[src/rtl/seq_det_ctrl_if.sv]
// Control/config/serial bundle between seq_det_ctrl and its surrounding logic.
interface seq_det_ctrl_if #(
  parameter int W     = 16,
  parameter int CNT_W = 8,
  parameter int TO_W  = 16
);
  logic             cfg_valid;
  logic             cfg_ready;
  logic [W-1:0]     cfg_pattern;
  logic [W-1:0]     cfg_mask;
  logic [CNT_W-1:0] cfg_target;
  logic [TO_W-1:0]  cfg_timeout;
  logic             cfg_overlap;
  logic             start;
  logic             abort;
  logic             in_valid;
  logic             In;
  logic             busy;
  logic             done;
  logic             timed_out;
  logic             match_pulse;
  logic [CNT_W-1:0] match_cnt;

  modport master (
    output cfg_valid, cfg_pattern, cfg_mask, cfg_target, cfg_timeout, cfg_overlap,
    output start, abort, in_valid, In,
    input  cfg_ready, busy, done, timed_out, match_pulse, match_cnt
  );

  modport slave (
    input  cfg_valid, cfg_pattern, cfg_mask, cfg_target, cfg_timeout, cfg_overlap,
    input  start, abort, in_valid, In,
    output cfg_ready, busy, done, timed_out, match_pulse, match_cnt
  );
endinterface

[src/rtl/seq_det_ctrl.sv]
// Run-controlled serial sequence detector: masked pattern compare on a
// W-bit LSB-first shift register, with fill guard, overlap policy, match
// target and cycle timeout.
module seq_det_ctrl #(
  parameter int W     = 16,
  parameter int CNT_W = 8,
  parameter int TO_W  = 16
) (
  input  logic           clk,
  input  logic           rst,
  seq_det_ctrl_if.slave  bus
);

  localparam int FW = $clog2(W + 1);
  localparam logic [FW-1:0] FULL = FW'(W);

  typedef enum logic [1:0] {S_IDLE, S_ARMED, S_DONE} state_t;

  typedef struct packed {
    logic [W-1:0]     pattern;
    logic [W-1:0]     mask;
    logic [CNT_W-1:0] target;
    logic [TO_W-1:0]  timeout;
    logic             overlap;
  } cfg_t;

  state_t           state, state_nxt;
  cfg_t             cfg;
  logic [W-1:0]     sr, sr_nxt;
  logic [FW-1:0]    fill, fill_inc;
  logic [TO_W-1:0]  to_cnt, to_inc;
  logic [CNT_W-1:0] match_cnt, mcnt_inc, tgt;
  logic             match_pulse, timed_out;
  logic             armed, run_start, acc, hit, fin_match, expire, cfg_acc;

  // Per-cycle decode: accepted bit, post-shift compare, finish and timeout.
  // abort suppresses every run-side effect in the cycle it is seen.
  always_comb begin
    armed     = (state == S_ARMED);
    run_start = !armed && bus.start && !bus.abort;
    acc       = armed && !bus.abort && bus.in_valid;
    sr_nxt    = {bus.In, sr[W-1:1]};
    fill_inc  = (fill == FULL) ? FULL : fill + 1'b1;
    hit       = acc && (fill_inc == FULL) &&
                (((sr_nxt ^ cfg.pattern) & cfg.mask) == '0);
    mcnt_inc  = match_cnt + 1'b1;
    tgt       = (cfg.target == '0) ? CNT_W'(1) : cfg.target;
    fin_match = hit && (mcnt_inc == tgt);
    to_inc    = to_cnt + 1'b1;
    expire    = armed && !bus.abort && (cfg.timeout != '0) &&
                (to_inc == cfg.timeout);
    cfg_acc   = bus.cfg_valid && !armed;
  end

  // FSM state register.
  always_ff @(posedge clk or negedge rst) begin
    if (!rst) state <= S_IDLE;
    else      state <= state_nxt;
  end

  // FSM next state: abort wins over everything, a completing match wins
  // over a same-cycle timeout (both lead to DONE, timed_out decides).
  always_comb begin
    state_nxt = state;
    if (bus.abort) begin
      state_nxt = S_IDLE;
    end else begin
      case (state)
        S_IDLE, S_DONE: if (bus.start) state_nxt = S_ARMED;
        S_ARMED:        if (fin_match || expire) state_nxt = S_DONE;
        default:        state_nxt = S_IDLE;
      endcase
    end
  end

  // FSM outputs: status levels come straight from the state.
  always_comb begin
    bus.cfg_ready   = !armed;
    bus.busy        = armed;
    bus.done        = (state == S_DONE);
    bus.timed_out   = timed_out;
    bus.match_pulse = match_pulse;
    bus.match_cnt   = match_cnt;
  end

  // Config latch; only accepted outside a run so an armed run never changes.
  always_ff @(posedge clk or negedge rst) begin
    if (!rst) begin
      cfg <= '0;
    end else if (cfg_acc) begin
      cfg.pattern <= bus.cfg_pattern;
      cfg.mask    <= bus.cfg_mask;
      cfg.target  <= bus.cfg_target;
      cfg.timeout <= bus.cfg_timeout;
      cfg.overlap <= bus.cfg_overlap;
    end
  end

  // Detection shift register; newest bit enters at the top, frozen outside runs.
  always_ff @(posedge clk or negedge rst) begin
    if (!rst)     sr <= '0;
    else if (acc) sr <= sr_nxt;
  end

  // Run counters and status: cleared on start, advanced while armed.
  always_ff @(posedge clk or negedge rst) begin
    if (!rst) begin
      fill        <= '0;
      to_cnt      <= '0;
      match_cnt   <= '0;
      match_pulse <= 1'b0;
      timed_out   <= 1'b0;
    end else begin
      match_pulse <= hit;
      if (run_start) begin
        fill      <= '0;
        to_cnt    <= '0;
        match_cnt <= '0;
        timed_out <= 1'b0;
      end else if (bus.abort) begin
        timed_out <= 1'b0;
      end else if (armed) begin
        to_cnt <= to_inc;
        if (acc)  fill      <= (hit && !cfg.overlap) ? '0 : fill_inc;
        if (hit)  match_cnt <= mcnt_inc;
        if (expire && !fin_match) timed_out <= 1'b1;
      end
    end
  end

endmodule
[src/flat_wrapper.sv]
// flat-port wrapper written by rule: the top's interface ports become plain ports
module seq_det_ctrl_flat 
#(
  parameter int W     = 16,
  parameter int CNT_W = 8,
  parameter int TO_W  = 16
)
  (clk, rst, bus_cfg_valid, bus_cfg_pattern, bus_cfg_mask, bus_cfg_target, bus_cfg_timeout, bus_cfg_overlap, bus_start, bus_abort, bus_in_valid, bus_In, bus_cfg_ready, bus_busy, bus_done, bus_timed_out, bus_match_pulse, bus_match_cnt);
  seq_det_ctrl_if #(.W(W), .CNT_W(CNT_W), .TO_W(TO_W)) bus_i ();
  input  logic clk;
  input  logic rst;
  input wire logic [$bits(bus_i.cfg_valid)-1:0] bus_cfg_valid;
  input wire logic [$bits(bus_i.cfg_pattern)-1:0] bus_cfg_pattern;
  input wire logic [$bits(bus_i.cfg_mask)-1:0] bus_cfg_mask;
  input wire logic [$bits(bus_i.cfg_target)-1:0] bus_cfg_target;
  input wire logic [$bits(bus_i.cfg_timeout)-1:0] bus_cfg_timeout;
  input wire logic [$bits(bus_i.cfg_overlap)-1:0] bus_cfg_overlap;
  input wire logic [$bits(bus_i.start)-1:0] bus_start;
  input wire logic [$bits(bus_i.abort)-1:0] bus_abort;
  input wire logic [$bits(bus_i.in_valid)-1:0] bus_in_valid;
  input wire logic [$bits(bus_i.In)-1:0] bus_In;
  output wire logic [$bits(bus_i.cfg_ready)-1:0] bus_cfg_ready;
  output wire logic [$bits(bus_i.busy)-1:0] bus_busy;
  output wire logic [$bits(bus_i.done)-1:0] bus_done;
  output wire logic [$bits(bus_i.timed_out)-1:0] bus_timed_out;
  output wire logic [$bits(bus_i.match_pulse)-1:0] bus_match_pulse;
  output wire logic [$bits(bus_i.match_cnt)-1:0] bus_match_cnt;
  assign bus_i.cfg_valid = bus_cfg_valid;
  assign bus_i.cfg_pattern = bus_cfg_pattern;
  assign bus_i.cfg_mask = bus_cfg_mask;
  assign bus_i.cfg_target = bus_cfg_target;
  assign bus_i.cfg_timeout = bus_cfg_timeout;
  assign bus_i.cfg_overlap = bus_cfg_overlap;
  assign bus_i.start = bus_start;
  assign bus_i.abort = bus_abort;
  assign bus_i.in_valid = bus_in_valid;
  assign bus_i.In = bus_In;
  assign bus_cfg_ready = bus_i.cfg_ready;
  assign bus_busy = bus_i.busy;
  assign bus_done = bus_i.done;
  assign bus_timed_out = bus_i.timed_out;
  assign bus_match_pulse = bus_i.match_pulse;
  assign bus_match_cnt = bus_i.match_cnt;
  seq_det_ctrl #(.W(W), .CNT_W(CNT_W), .TO_W(TO_W)) u_core (.clk(clk), .rst(rst), .bus(bus_i));
endmodule
[config.mk]
export PLATFORM = asap7
export DESIGN_NAME = seq_det_ctrl_flat
export DESIGN_NICKNAME = d
export VERILOG_FILES = /design/src/rtl/seq_det_ctrl_if.sv /design/src/rtl/seq_det_ctrl.sv /design/src/flat_wrapper.sv
export SDC_FILE = /design/constraint.sdc
export NUM_CORES = 1
export LEC_CHECK = 0
export BUFFER_PORTS_ARGS = -buffer_cell BUFx2_ASAP7_75t_R
export CORE_ASPECT_RATIO = 0.9
export CORE_MARGIN = 2
export CORE_UTILIZATION = 61
export CORNER = BC
export CTS_BUF_LIST = BUFx2_ASAP7_75t_R
export DETAILED_ROUTE_END_ITERATION = 10
export PLACE_DENSITY = 0.95
export RECOVER_POWER = 100
export SYNTH_ARGS = -nofsm -noshare
export SYNTH_HDL_FRONTEND = slang
export SYNTH_SLANG_ARGS = --single-unit
export TNS_END_PERCENT = 20
[constraint.sdc]
# times in ps, capacitances in fF
create_clock -name clk -period 320 [get_ports clk]
set_clock_uncertainty 5 [all_clocks]
set_input_delay 64 -clock clk [delete_from_list [all_inputs] [get_ports clk]]
set_output_delay 64 -clock clk [all_outputs]
set_load 2 [all_outputs]
==> results.md, run 1 <==
* DIE WIDTH at approximately 17 µm
* Fillcell total at 631
* #FFs+latches synth at 105
* FP Rows at between 40 and 50
* Initial Utilization at 0.625
* Max-Cap Viols at 0
* DRC violation total after the first TritonRoute iteration at between 200 and 300
* Share of Yosys cell area claimed by the top area cell type at 0.463
* Max IR drop VDD at roughly 5400 µV
* First-pass GRT wire length at 2840 µm
* Die ar. at about 250 µm²
* CP endpoint kind: flip-flop
* Reg area at around 40 µm²
* Chip height at between 15 and 20 µm
* Total clock sinks at 105
* DRT antenna net count at 0
* Nets at 820
* R2r endpoint: u_core.state[0]
* WP data required at ~370 ps
* Clk slew on worst S/H paths at between 40 and 50 ps
* Yosys top cell by area: DFFASRHQNx1
* RSZ-0062 raised after global routing: false
* Final setup fails at 0
* Global Route Usage Sum at 0.0877
* Leak at around 0.048 µW
* Post-Route Setup TNS at 0 ps
* Status: completed
* Max Freq at roughly 3400 MHz
* Largest net degree at the start of global routing at 66
* Worst Setup Start Kind: flip-flop
* Worst Path Buf+Inv at 1
* Hold depth at 2
* WL final at ~1800 µm
* Via/cell ratio at 7.29
* Grt total ovfl at 0
* Fin crit period at roughly 290 ps
* Drt pass-1 iters at 4
* Ys Warns at 1
* Final Max Slew Viols at 0
* Hold_ws at 7.02 ps
* Diode count at 0
* Syn avg cell area at about 0.15 µm²
* Slowest stage delay, CP at between 50 and 60 ps
* Synth area leaders: DFFASRHQNx1, AO21x1, NOR2x1
* # DRC at 0
* Area of the multi-input gates at ~41 µm²
* H-tree depth at 3
* Cells after Synth at 578
* Vias in the first global route at 5,649
* CTS Buf Count at 9
* GP Congestion at roughly 0.58
* Register area share after synthesis at 0.463
* Post-DP HPWL at ~1400 µm
* Core Area at between 100 and 150 µm²
* Min-Delay Startpoint: bus_abort
* Synth cell types at 35
* Syn Std Cell Area at approximately 86 µm²
* Port Buf Inserts at 76
* Hold endpoint: u_core.state[1]
* Worst skew pair latency at about 58 ps
* Critical Path, Cell by Cell: OR5x1 -> BUFx2 -> NOR2x1 -> XNOR2x2 -> AO22x1 -> OR5x1 -> OA33x2 -> AO32x1
* CTS tree: built
* R2R setup slack at 28 ps
* CTS root buf: BUFx2
* Tcrit/Tclk final at 0.913
* Via count at approximately 6,100
* R2r worst-path depth at 8
* Crit path max-delay cell type: OR5x1
* Worst Max-Slew Pin Slew at approximately 220 ps
* Crit Reg-Reg Startpoint: u_core.to_cnt[3]
* Routed WL per cell at 2.13 µm
* Clock Tree Buf Depth at 2
* Worst slew margin at 0.301
* Number of top-level pins at 77
* Worst Path Class, Setup: flip-flop to flip-flop
* WP data arrival at 342 ps
* Area Overhead vs Synth at 16.0%
* Delay-heaviest family, CP: simple AND/OR/NAND/NOR gates
* Ratio of cells with drive above 1 in the final layout at 0.265
* Setup Buffers After CTS at 0
* Worst hold path class: primary input to flip-flop
* Hold Vio Cnt, Final at 0
* Power density over the cells at ~13,000 mW/mm²
* Worst Path Max Fanout at 7
* Most used cell, CP: OR5x1
cells in the mapped netlist:
master,number
BUFx4f,1
INVx1,44
AND5x1,3
NOR2x1,60
OA33x2,1
BUFx2,28
XNOR2x2,32
OA211x2,3
AND4x1,6
OR4x1,17
AO22x1,1
OR3x2,2
AND3x1,37
DFFASRHQNx1,105
AND2x2,13
NAND3x1,2
XNOR2x1,1
OAI21x1,19
AOI211x1,1
AO32x1,6
NOR3x1,5
TIEHIx1,1
OA31x2,1
OAI22x1,8
NAND2x1,13
AO21x1,83
OR5x1,7
AO221x1,1
OR3x1,13
OR2x2,8
XOR2x2,12
AOI21x1,21
OA21x2,17
BUFx3,4
BUFx6f,2
cell families (layout without fill, tap and decap cells):
logic type                after synthesis  after routing  synth area share
xor gates and xnor gates               45             45            0.0842
and+or+nand+nor                       186            186             0.203
DFF                                   105            105             0.463
buffers and inverters                  79            158            0.0550
AOI/OAI and AO/OA                     162            162             0.194
other                                   1            105          0.000509
per-stage QoR:
step | std cells | power, µW | setup slack [ps] | instance area (µm²) | utilization
6_report | 843 | 1320 | 28.0 | 99.7 | 0.725
5_1_grt | 843 | 1350 | 20.3 | 99.7 | 0.725
4_1_cts | 842 | 1320 | 33.1 | 100 | 0.728
3_5_place_dp | 826 | 1060 | 38.1 | 97.7 | 0.711
3_3_place_gp | 826 | 1050 | 42.1 | 97.7 | 0.711
2_1_floorplan | 682 | 986 | 50.5 | 90.5 | -
cell usage in the layout, fill, tap and decap left out, types with 14 or more instances in the layout:
cell type,netlist,final
DFFASRHQNx1,105,105
TIEHIx1,1,105
BUFx2,28,96
AO21x1,83,83
NOR2x1,60,60
INVx1,44,44
AND3x1,37,37
XNOR2x2,32,32
AOI21x1,21,21
OAI21x1,19,19
OR4x1,17,17
OA21x2,17,17
OR3x1,13,14
where the power goes:
part           switching, µW  total [µW]  leakage [µW]  internal [µW]
clock network            197         262       0.00107           64.4
registers               88.9         578        0.0119            489
logic                    217         475        0.0353            258
layer usage:
layer	global-route usage	wire [µm]	up-vias	share of wire
M1	-	-	2234	-
M2	0.185	558	3317	0.31
M3	0.181	911	521	0.51
M4	0.0392	259	69	0.14
M5	0.0236	63	4	0.035
M6	0	0	0	0
M7	0	0	-	0
area by class of cell:
class	instances	share of cell area
tie cells	105	0.0461
inverters	44	0.0193
clock buffers	9	0.00658
clock inverters	7	0.0164
repair buffers	98	0.0733
flip-flops and latches	105	0.399
well taps	82	0.0240
multi-input cells	393	0.415
worst max-delay path by stage:
stage / from / to / slack [ps] / cells past startpoint
finish: u_core.to_cnt[3] / u_core.state[0] / 28 / 8
global route: u_core.to_cnt[4] / u_core.state[0] / 20 / 8
global placement: u_core.to_cnt[4] / u_core.state[0] / 42 / 8
floorplan: u_core.to_cnt[4] / u_core.state[0] / 50 / 8
CTS: u_core.to_cnt[3] / u_core.state[0] / 33 / 8
detailed placement: u_core.to_cnt[4] / u_core.state[0] / 38 / 8
what timing repair did:
action	4_1_cts	5_1_grt
resized for setup	0	0
hold buffers	0	1
hold endpoints to repair	0	1
state kept, by name, summed over array words and instances, names as in the netlist:
name / cells
u_core.fill: 5
u_core.cfg: 57
u_core.bus.match_pulse: 1
u_core.bus.match_cnt: 8
u_core.bus.timed_out: 1
u_core.to_cnt: 16
u_core.sr: 15
u_core.state: 2
(Power assumes the default switching activity.)
==> run 2, diff against run 1 <==
--- a/config.mk
+++ b/config.mk
@@ -5,6 +5,7 @@
 export SDC_FILE = /design/constraint.sdc
 export NUM_CORES = 1
 export LEC_CHECK = 0
+export ABC_AREA = 1
 export BUFFER_PORTS_ARGS = -buffer_cell BUFx2_ASAP7_75t_R
 export CORE_ASPECT_RATIO = 0.9
 export CORE_MARGIN = 2
==> results.md, run 2 <==
* CTS Buf Count at 9 (unchanged)
* DIE WIDTH at 16.8 µm (+1.8%)
* Most frequent cells in the layout: DFFASRHQNx1, TIEHIx1, NAND2x1
* WL final at 1820 µm (+1.6%)
* Total clock sinks at 105 (unchanged)
* Synth area leaders: DFFASRHQNx1, NAND2x1, NOR2x1
* Leak at 0.0488 µW (+1.2%)
* Post-route cell area at 103 µm² (+3.6%)
* Clock share of power at 0.146 (-0.053)
* Switching Fraction at 0.400 (+0.0172)
* Max-Cap Viols at 0 (unchanged)
* Number of top-level pins at 77 (unchanged)
* Ys Warns at 1 (unchanged)
* Global Route Usage Sum at 0.0849 (-0.00277)
* Post-DP HPWL at 1440 µm (+4.4%)
* Nets at 877 (+7.0%)
* H-tree depth at 3 (unchanged)
* Final setup fails at 0 (unchanged)
* Top layer in use: M5
* First-pass GRT wire length at 2930 µm (+3.2%)
* Diode count at 0 (unchanged)
* Area Overhead vs Synth at 14.5%
* Worst Path Class, Setup: flip-flop to flip-flop
* Initial Utilization at 0.623 (-0.00155)
* Status: completed
* Critical Path, Cell by Cell: NOR2x1 -> NAND2x2 -> NOR2x2 -> AOI21x1 -> NOR2x1 -> XOR2x2 -> NAND2x1 -> NOR2x1 -> NAND2x1 -> NOR2x1 -> INVx1 -> OAI22x1
* Post-Route Setup TNS at 0 ps (unchanged)
* WL M2 at 584 µm (+4.7%)
* Via count at 6,217 (+1.2%)
* Hold_ws at 5.98 ps (-1.04 ps)
* Hold Vio Cnt, Final at 0 (unchanged)
* Port Buf Inserts at 76 (unchanged)
* Max IR drop VDD at 5200 µV (-3.0%)
* Max FFs per register at 57 (unchanged)
* PostCTS Resize Cnt at 0 (unchanged)
* Via/cell ratio at 6.89 (-5.4%)
* GP Congestion at 0.582 (-0.10%)
* Top flop regs: u_core.cfg (57), u_core.to_cnt (16), u_core.sr (15)
* Ratio of cells with drive above 1 in the final layout at 0.244 (-0.0209)
* Leading cell types by count after synthesis: DFFASRHQNx1, NAND2x1, INVx1
* Sw Pwr at 651 µW (+29%)
* RSZ-0062 raised after global routing: false
* Register with the most flip-flops: u_core.cfg
* Final core utilization at 0.714 (-0.0106)
* Critical Path Sink: u_core.bus.timed_out
* WP depth at 12 (+4)
* Power density over the cells at 15,800 mW/mm² (+19%)
* Yosys top cell by area: DFFASRHQNx1
* Setup Buffers After CTS at 0 (unchanged)
* Worst Path Max Fanout at 7 (unchanged)
* Worst Max-Slew Pin Slew at 214 ps (-9.64 ps)
* Vias in the first global route at 5,857 (+3.7%)
* Worst hold path class: primary input to asynchronous set/reset pin
* Hold buffer count at CTS at 0 (unchanged)
* CTS root buf: BUFx2
* Worst Path Buf+Inv at 1 (unchanged)
* Slowest stage delay, CP at 66 ps (+12 ps)
* Worst skew pair latency at 54 ps (-4 ps)
* Largest net degree at the start of global routing at 64 (-3.0%)
* Syn avg cell area at 0.143 µm² (-4.1%)
* Worst slew margin at 0.331 (+0.0301)
* WP data arrival at 322 ps (-19 ps)
* Delay-heaviest family, CP: simple AND/OR/NAND/NOR gates
* Fin crit period at 287 ps (-4.96 ps)
* Synth cell types at 27 (-23%)
* Seq pwr share at 0.446 (+0.006)
* Cells after Synth at 632 (+9.3%)
* Register area share after synthesis at 0.442 (-0.0214)
* Crit Reg-Reg Startpoint: u_core.to_cnt[0]
* Grt total ovfl at 0 (unchanged)
* Fillcell total at 670 (+6.2%)
* M4 routed WL at 222 µm (-14%)
* FP Rows at 42 (+2.4%)
* R2r worst-path depth at 12 (+4)
* Final Max Slew Viols at 0 (unchanged)
* Count leader, synth: DFFASRHQNx1
* Post-Place Cells at 886 (+7.3%)
* Dpl cell area at 102 µm² (+4.5%)
* Chip height at 15.5 µm (+1.8%)
* Crit path from: u_core.to_cnt[0]
* M3 WL at 925 µm (+1.5%)
* CP endpoint kind: flip-flop
* DRT antenna net count at 0 (unchanged)
* Syn Std Cell Area at 90.1 µm² (+4.9%)
* Internal at 976 µW (+20%)
* Async S/R FF share, synth at 1.00 (unchanged)
* # DRC at 0 (unchanged)
* Share of Yosys cell area claimed by the top area cell type at 0.442 (-0.0214)
* Clock Tree Buf Depth at 2 (unchanged)
* DRC violation total after the first TritonRoute iteration at 200 (-25%)
* Drt pass-1 iters at 4 (unchanged)
* Combinational share of power at 0.408 (+0.047)
* WP data required at 355 ps (-15 ps)
* Worst Setup Start Kind: flip-flop
* Main synth FF type: DFFASRHQNx1
* CTS tree: built
* R2r endpoint: u_core.bus.timed_out
* Routed WL per cell at 2.02 µm (-5.0%)
* Crit path max-delay cell type: DFFASRHQNx1
* Tcrit/Tclk final at 0.897 (-0.0155)
* Most used cell, CP: NOR2x1
* Final Non-Filler Cells at 902 (+7.0%)
* Max Freq at 3480 MHz (+1.7%)
* #FFs+latches synth at 105 (unchanged)
* Clk slew on worst S/H paths at 38 ps (-5 ps)
* R2R setup slack at 33 ps (+5 ps)
* Die ar. at 261 µm² (+3.6%)
* Core Area at 145 µm² (+5.1%)
run 2: cell count changes after synthesis, sizes merged, moves of 22 or more:
| cell | change |
|---|---|
| NAND2 | +91 |
| AO21 | -46 |
| INV | +40 |
| OA21 | +23 |
| XNOR2 | -22 |
run 2: cells by family after synthesis:
kind of cell,count (synthesis),synth area share
other cells,1,0.000485
simple gates,233,0.252
xor+xnor,38,0.0676
buf+inv,104,0.0584
flops,105,0.442
compound gates,151,0.179
run 2: how the worst min path moves through the flow:
stage	depth (start not counted)	slack, ps	to	from
2_1_floorplan	1	33	u_core.bus.timed_out	u_core.bus.timed_out
3_3_place_gp	1	34	u_core.bus.timed_out	u_core.bus.timed_out
3_5_place_dp	1	35	u_core.bus.timed_out	u_core.bus.timed_out
4_1_cts	1	5	u_core.cfg[3]	rst
5_1_grt	1	2	u_core.cfg[3]	rst
6_report	1	6	u_core.cfg[3]	rst
run 2: cell type report:
cell class | count | area, µm² | share of cell area
clock buffers | 9 | 0.656 | 0.00636
inverters | 84 | 3.69 | 0.0357
tie cells | 105 | 4.59 | 0.0445
well taps | 84 | 2.45 | 0.0237
repair buffers | 86 | 6.40 | 0.0620
multi-input cells | 422 | 44.7 | 0.434
clock inverters | 7 | 0.875 | 0.00848
flip-flops and latches | 105 | 39.8 | 0.386
run 2: power by group through the flow:
| stage | Sequential (µW) | Clock [µW] | Combinational (µW) |
|---|---|---|---|
| after detailed placement | 739 | 0 | 666 |
| after floorplan | 715 | 0 | 597 |
| after global routing | 735 | 253 | 692 |
| after CTS | 727 | 237 | 667 |
| final | 726 | 237 | 664 |
| after global placement | 735 | 0 | 654 |
run 2: per-layer routing:
| layer | GRT usage | vias up |
|---|---|---|
| M1 | - | 2301 |
| M2 | 0.183 | 3383 |
| M3 | 0.172 | 464 |
| M4 | 0.0251 | 69 |
| M5 | 0.0342 | 0 |
| M6 | 0 | 0 |
| M7 | 0 | - |
run 2: through the flow:
step	setup slack (ps)	total power [µW]
floorplan	77.1	1310
global placement	60.2	1390
detailed placement	52.9	1400
finish	32.9	1630
global route	25.4	1680
CTS	41.5	1630
==> run 3, diff against run 2 <==
--- a/config.mk
+++ b/config.mk
@@ -5,14 +5,12 @@
 export SDC_FILE = /design/constraint.sdc
 export NUM_CORES = 1
 export LEC_CHECK = 0
-export ABC_AREA = 1
-export BUFFER_PORTS_ARGS = -buffer_cell BUFx2_ASAP7_75t_R
 export CORE_ASPECT_RATIO = 0.9
-export CORE_MARGIN = 2
-export CORE_UTILIZATION = 61
+export CORE_UTILIZATION = 65
 export CORNER = BC
 export CTS_BUF_LIST = BUFx2_ASAP7_75t_R
 export DETAILED_ROUTE_END_ITERATION = 10
+export DONT_BUFFER_PORTS = 1
 export PLACE_DENSITY = 0.95
 export RECOVER_POWER = 100
 export SYNTH_ARGS = -nofsm -noshare
==> results.md, run 3 (synthesized netlist as in run 1, its figures left out) <==
* Hold Vio Cnt, Final at 0 (unchanged)
* Routed WL per cell at 2.12 µm (+4.9%)
* Crit path max-delay cell type: OR5x1
* Final Max Slew Viols at 106 (+106)
* Dpl cell area at 91.8 µm² (-10%)
* WL final at 1720 µm (-5.5%)
* Delay-heaviest family, CP: simple AND/OR/NAND/NOR gates
* Power density over the cells at 13,200 mW/mm² (-16%)
* FP Rows at 40 (-4.8%)
* WP data required at 370 ps (+15 ps)
* Via count at 6,108 (-1.8%)
* Grt total ovfl at 0 (unchanged)
* CTS tree: built
* Max IR drop VDD at 4180 µV (-20%)
* Initial Utilization at 0.661 (+0.0373)
* Global Route Usage Sum at 0.116 (+0.0314)
* WP data arrival at 340 ps (+18 ps)
* Internal at 802 µW (-18%)
* Area of the multi-input gates at 41.3 µm² (-7.6%)
* CTS Buf Count at 9 (unchanged)
* Status: finished with violations
* RSZ-0062 raised after global routing: false
* Register with the most flip-flops: u_core.cfg
* Fillcell total at 560 (-16%)
* Max FFs per register at 57 (unchanged)
* Worst Path Buf+Inv at 1 (unchanged)
* Largest net degree at the start of global routing at 106 (+66%)
* Slowest stage delay, CP at 51 ps (-15 ps)
* Combinational share of power at 0.363 (-0.045)
* Sw Pwr at 476 µW (-27%)
* # DRC at 0 (unchanged)
* Area Overhead vs Synth at 12.6%
* Final setup fails at 0 (unchanged)
* Drt pass-1 iters at 4 (unchanged)
* Post-route cell area at 96.8 µm² (-6.3%)
* GP Congestion at 0.565 (-2.8%)
* H-tree depth at 3 (unchanged)
* Worst slew margin at -0.371 (-0.702)
* Clk slew on worst S/H paths at 39 ps (about the same)
* Failing checks: max-capacitance violations, max-slew violations
* Core Area at 130 µm² (-10%)
* Switching Fraction at 0.372 (-0.0279)
* Crit path setup slack, layout at 30.5 ps (-2.44 ps)
* First-pass GRT wire length at 2690 µm (-8.0%)
* Most used cell, CP: OR5x1
* WL M2 at 535 µm (-8.4%)
* Top flop regs: u_core.cfg (57), u_core.to_cnt (16), u_core.sr (15)
* Die ar. at 182 µm² (-30%)
* Vias in the first global route at 5,424 (-7.4%)
* Clock share of power at 0.183 (+0.037)
* Worst skew pair latency at 55 ps (about the same)
* Max-Cap Viols at 1 (+1)
* CTS root buf: BUFx2
* Reg area at 39.8 µm² (unchanged)
* Hold buffer count at CTS at 13 (+13)
* Clock Tree Buf Depth at 2 (unchanged)
* Max Freq at 3450 MHz (-0.84%)
* Number of top-level pins at 77 (unchanged)
* Pre-CTS setup slack at 38.1 ps (-14.8 ps)
* Worst hold path class: primary input to flip-flop
* Nets at 792 (-9.7%)
* Overall power at 1280 µW (-21%)
* M3 WL at 883 µm (-4.5%)
* Worst Path Max Fanout at 7 (unchanged)
* Diode count at 0 (unchanged)
* Leak at 0.0465 µW (-4.7%)
* Tcrit/Tclk final at 0.905 (+0.00764)
* Total clock sinks at 105 (unchanged)
* Post-DP HPWL at 1240 µm (-14%)
* Port Buf Inserts at 0 (-100%)
* Chip height at 12.9 µm (-17%)
* M4 routed WL at 245 µm (+10%)
* Worst Setup Start Kind: flip-flop
* Worst Path Class, Setup: flip-flop to flip-flop
* Fin crit period at 290 ps (+2.44 ps)
* Final core utilization at 0.744 (+0.0298)
* DRT antenna net count at 0 (unchanged)
* Setup Buffers After CTS at 0 (unchanged)
* Worst Max-Slew Pin Slew at 439 ps (+225 ps)
* DIE WIDTH at 14.1 µm (-16%)
* Critical Path, Cell by Cell: OR5x1 -> BUFx2 -> NOR2x1 -> XNOR2x2 -> AO22x1 -> OR5x1 -> OA33x2 -> AO32x1
* DRC violation total after the first TritonRoute iteration at 243 (+22%)
* Ratio of cells with drive above 1 in the final layout at 0.237 (-0.00712)
* CP endpoint kind: flip-flop
* Most frequent cells in the layout: DFFASRHQNx1, TIEHIx1, AO21x1
* Post-Route Setup TNS at 0 ps (unchanged)
* Seq pwr share at 0.454 (+0.008)
* Via/cell ratio at 7.51 (+9.0%)
[run 3: changes by cell type in the layout (fill, tap and decap cells not counted), sizes merged, moves of 8 or more]
| cell | delta |
|---|---|
| INV | -42 |
| OR2 | +8 |
| OA21 | -23 |
| AO21 | +46 |
| AND3 | +11 |
| NOR2 | -15 |
| XOR2 | -15 |
| NAND2 | -91 |
| OR3 | +15 |
| XNOR2 | +22 |
| BUF | -14 |
| OR4 | +16 |
| AO32 | -16 |
[run 3: path summary, 6_finish.rpt]
path | from | end | slack (ps) | depth (start not counted)
setup reg to reg | u_core.to_cnt[4] | u_core.state[0] | 30 | 8
hold reg to reg | u_core.sr[1] | u_core.sr[1] | 38 | 1
setup / recovery | u_core.to_cnt[4] | u_core.state[0] | 30 | 8
max in group asynchronous | rst | u_core.fill[3] | 140 | 1
hold / removal | bus_start | u_core.state[0] | 5 | 1
min in group asynchronous | rst | u_core.to_cnt[6] | 47 | 1
[run 3: power by group through the flow]
stage | Clock (µW) | Combinational [µW] | Sequential [µW]
after floorplan | 0 | 417 | 570
after global placement | 0 | 428 | 586
after detailed placement | 0 | 436 | 588
after CTS | 234 | 451 | 577
after global routing | 247 | 480 | 585
final | 234 | 463 | 580
[run 3: cell type report]
cell class,count,share of cell area
Clock buffer,11,0.00829
Clock inverter,5,0.00708
Inverter,44,0.0199
Multi-Input combinational cell,393,0.427
Sequential cell,105,0.411
Tap cell,80,0.0241
Tie cell,105,0.0475
Timing Repair Buffer,70,0.0544
[run 3: metrics by stage]
stage	cells	hold WS, ps
final	813	4.92
after global routing	813	0.814
after CTS	775	0.0525
after detailed placement	746	37.6
after global placement	746	36.9
after floorplan	682	35.4
[run 3: routing by layer]
metal / up-vias / track usage
M1: 2179 / -
M2: 3272 / 0.259
M3: 579 / 0.237
M4: 69 / 0.0445
M5: 7 / 0.0335
M6: 2 / 0
M7: - / 0
[run 3: worst reg2reg max path: stages, from the launching register on]
cell         delay (ps)
DFFASRHQNx1          49
OR5x1                51
BUFx2                31
NOR2x1               22
XNOR2x2              28
AO22x1               22
OR5x1                28
OA33x2               31
AO32x1               25
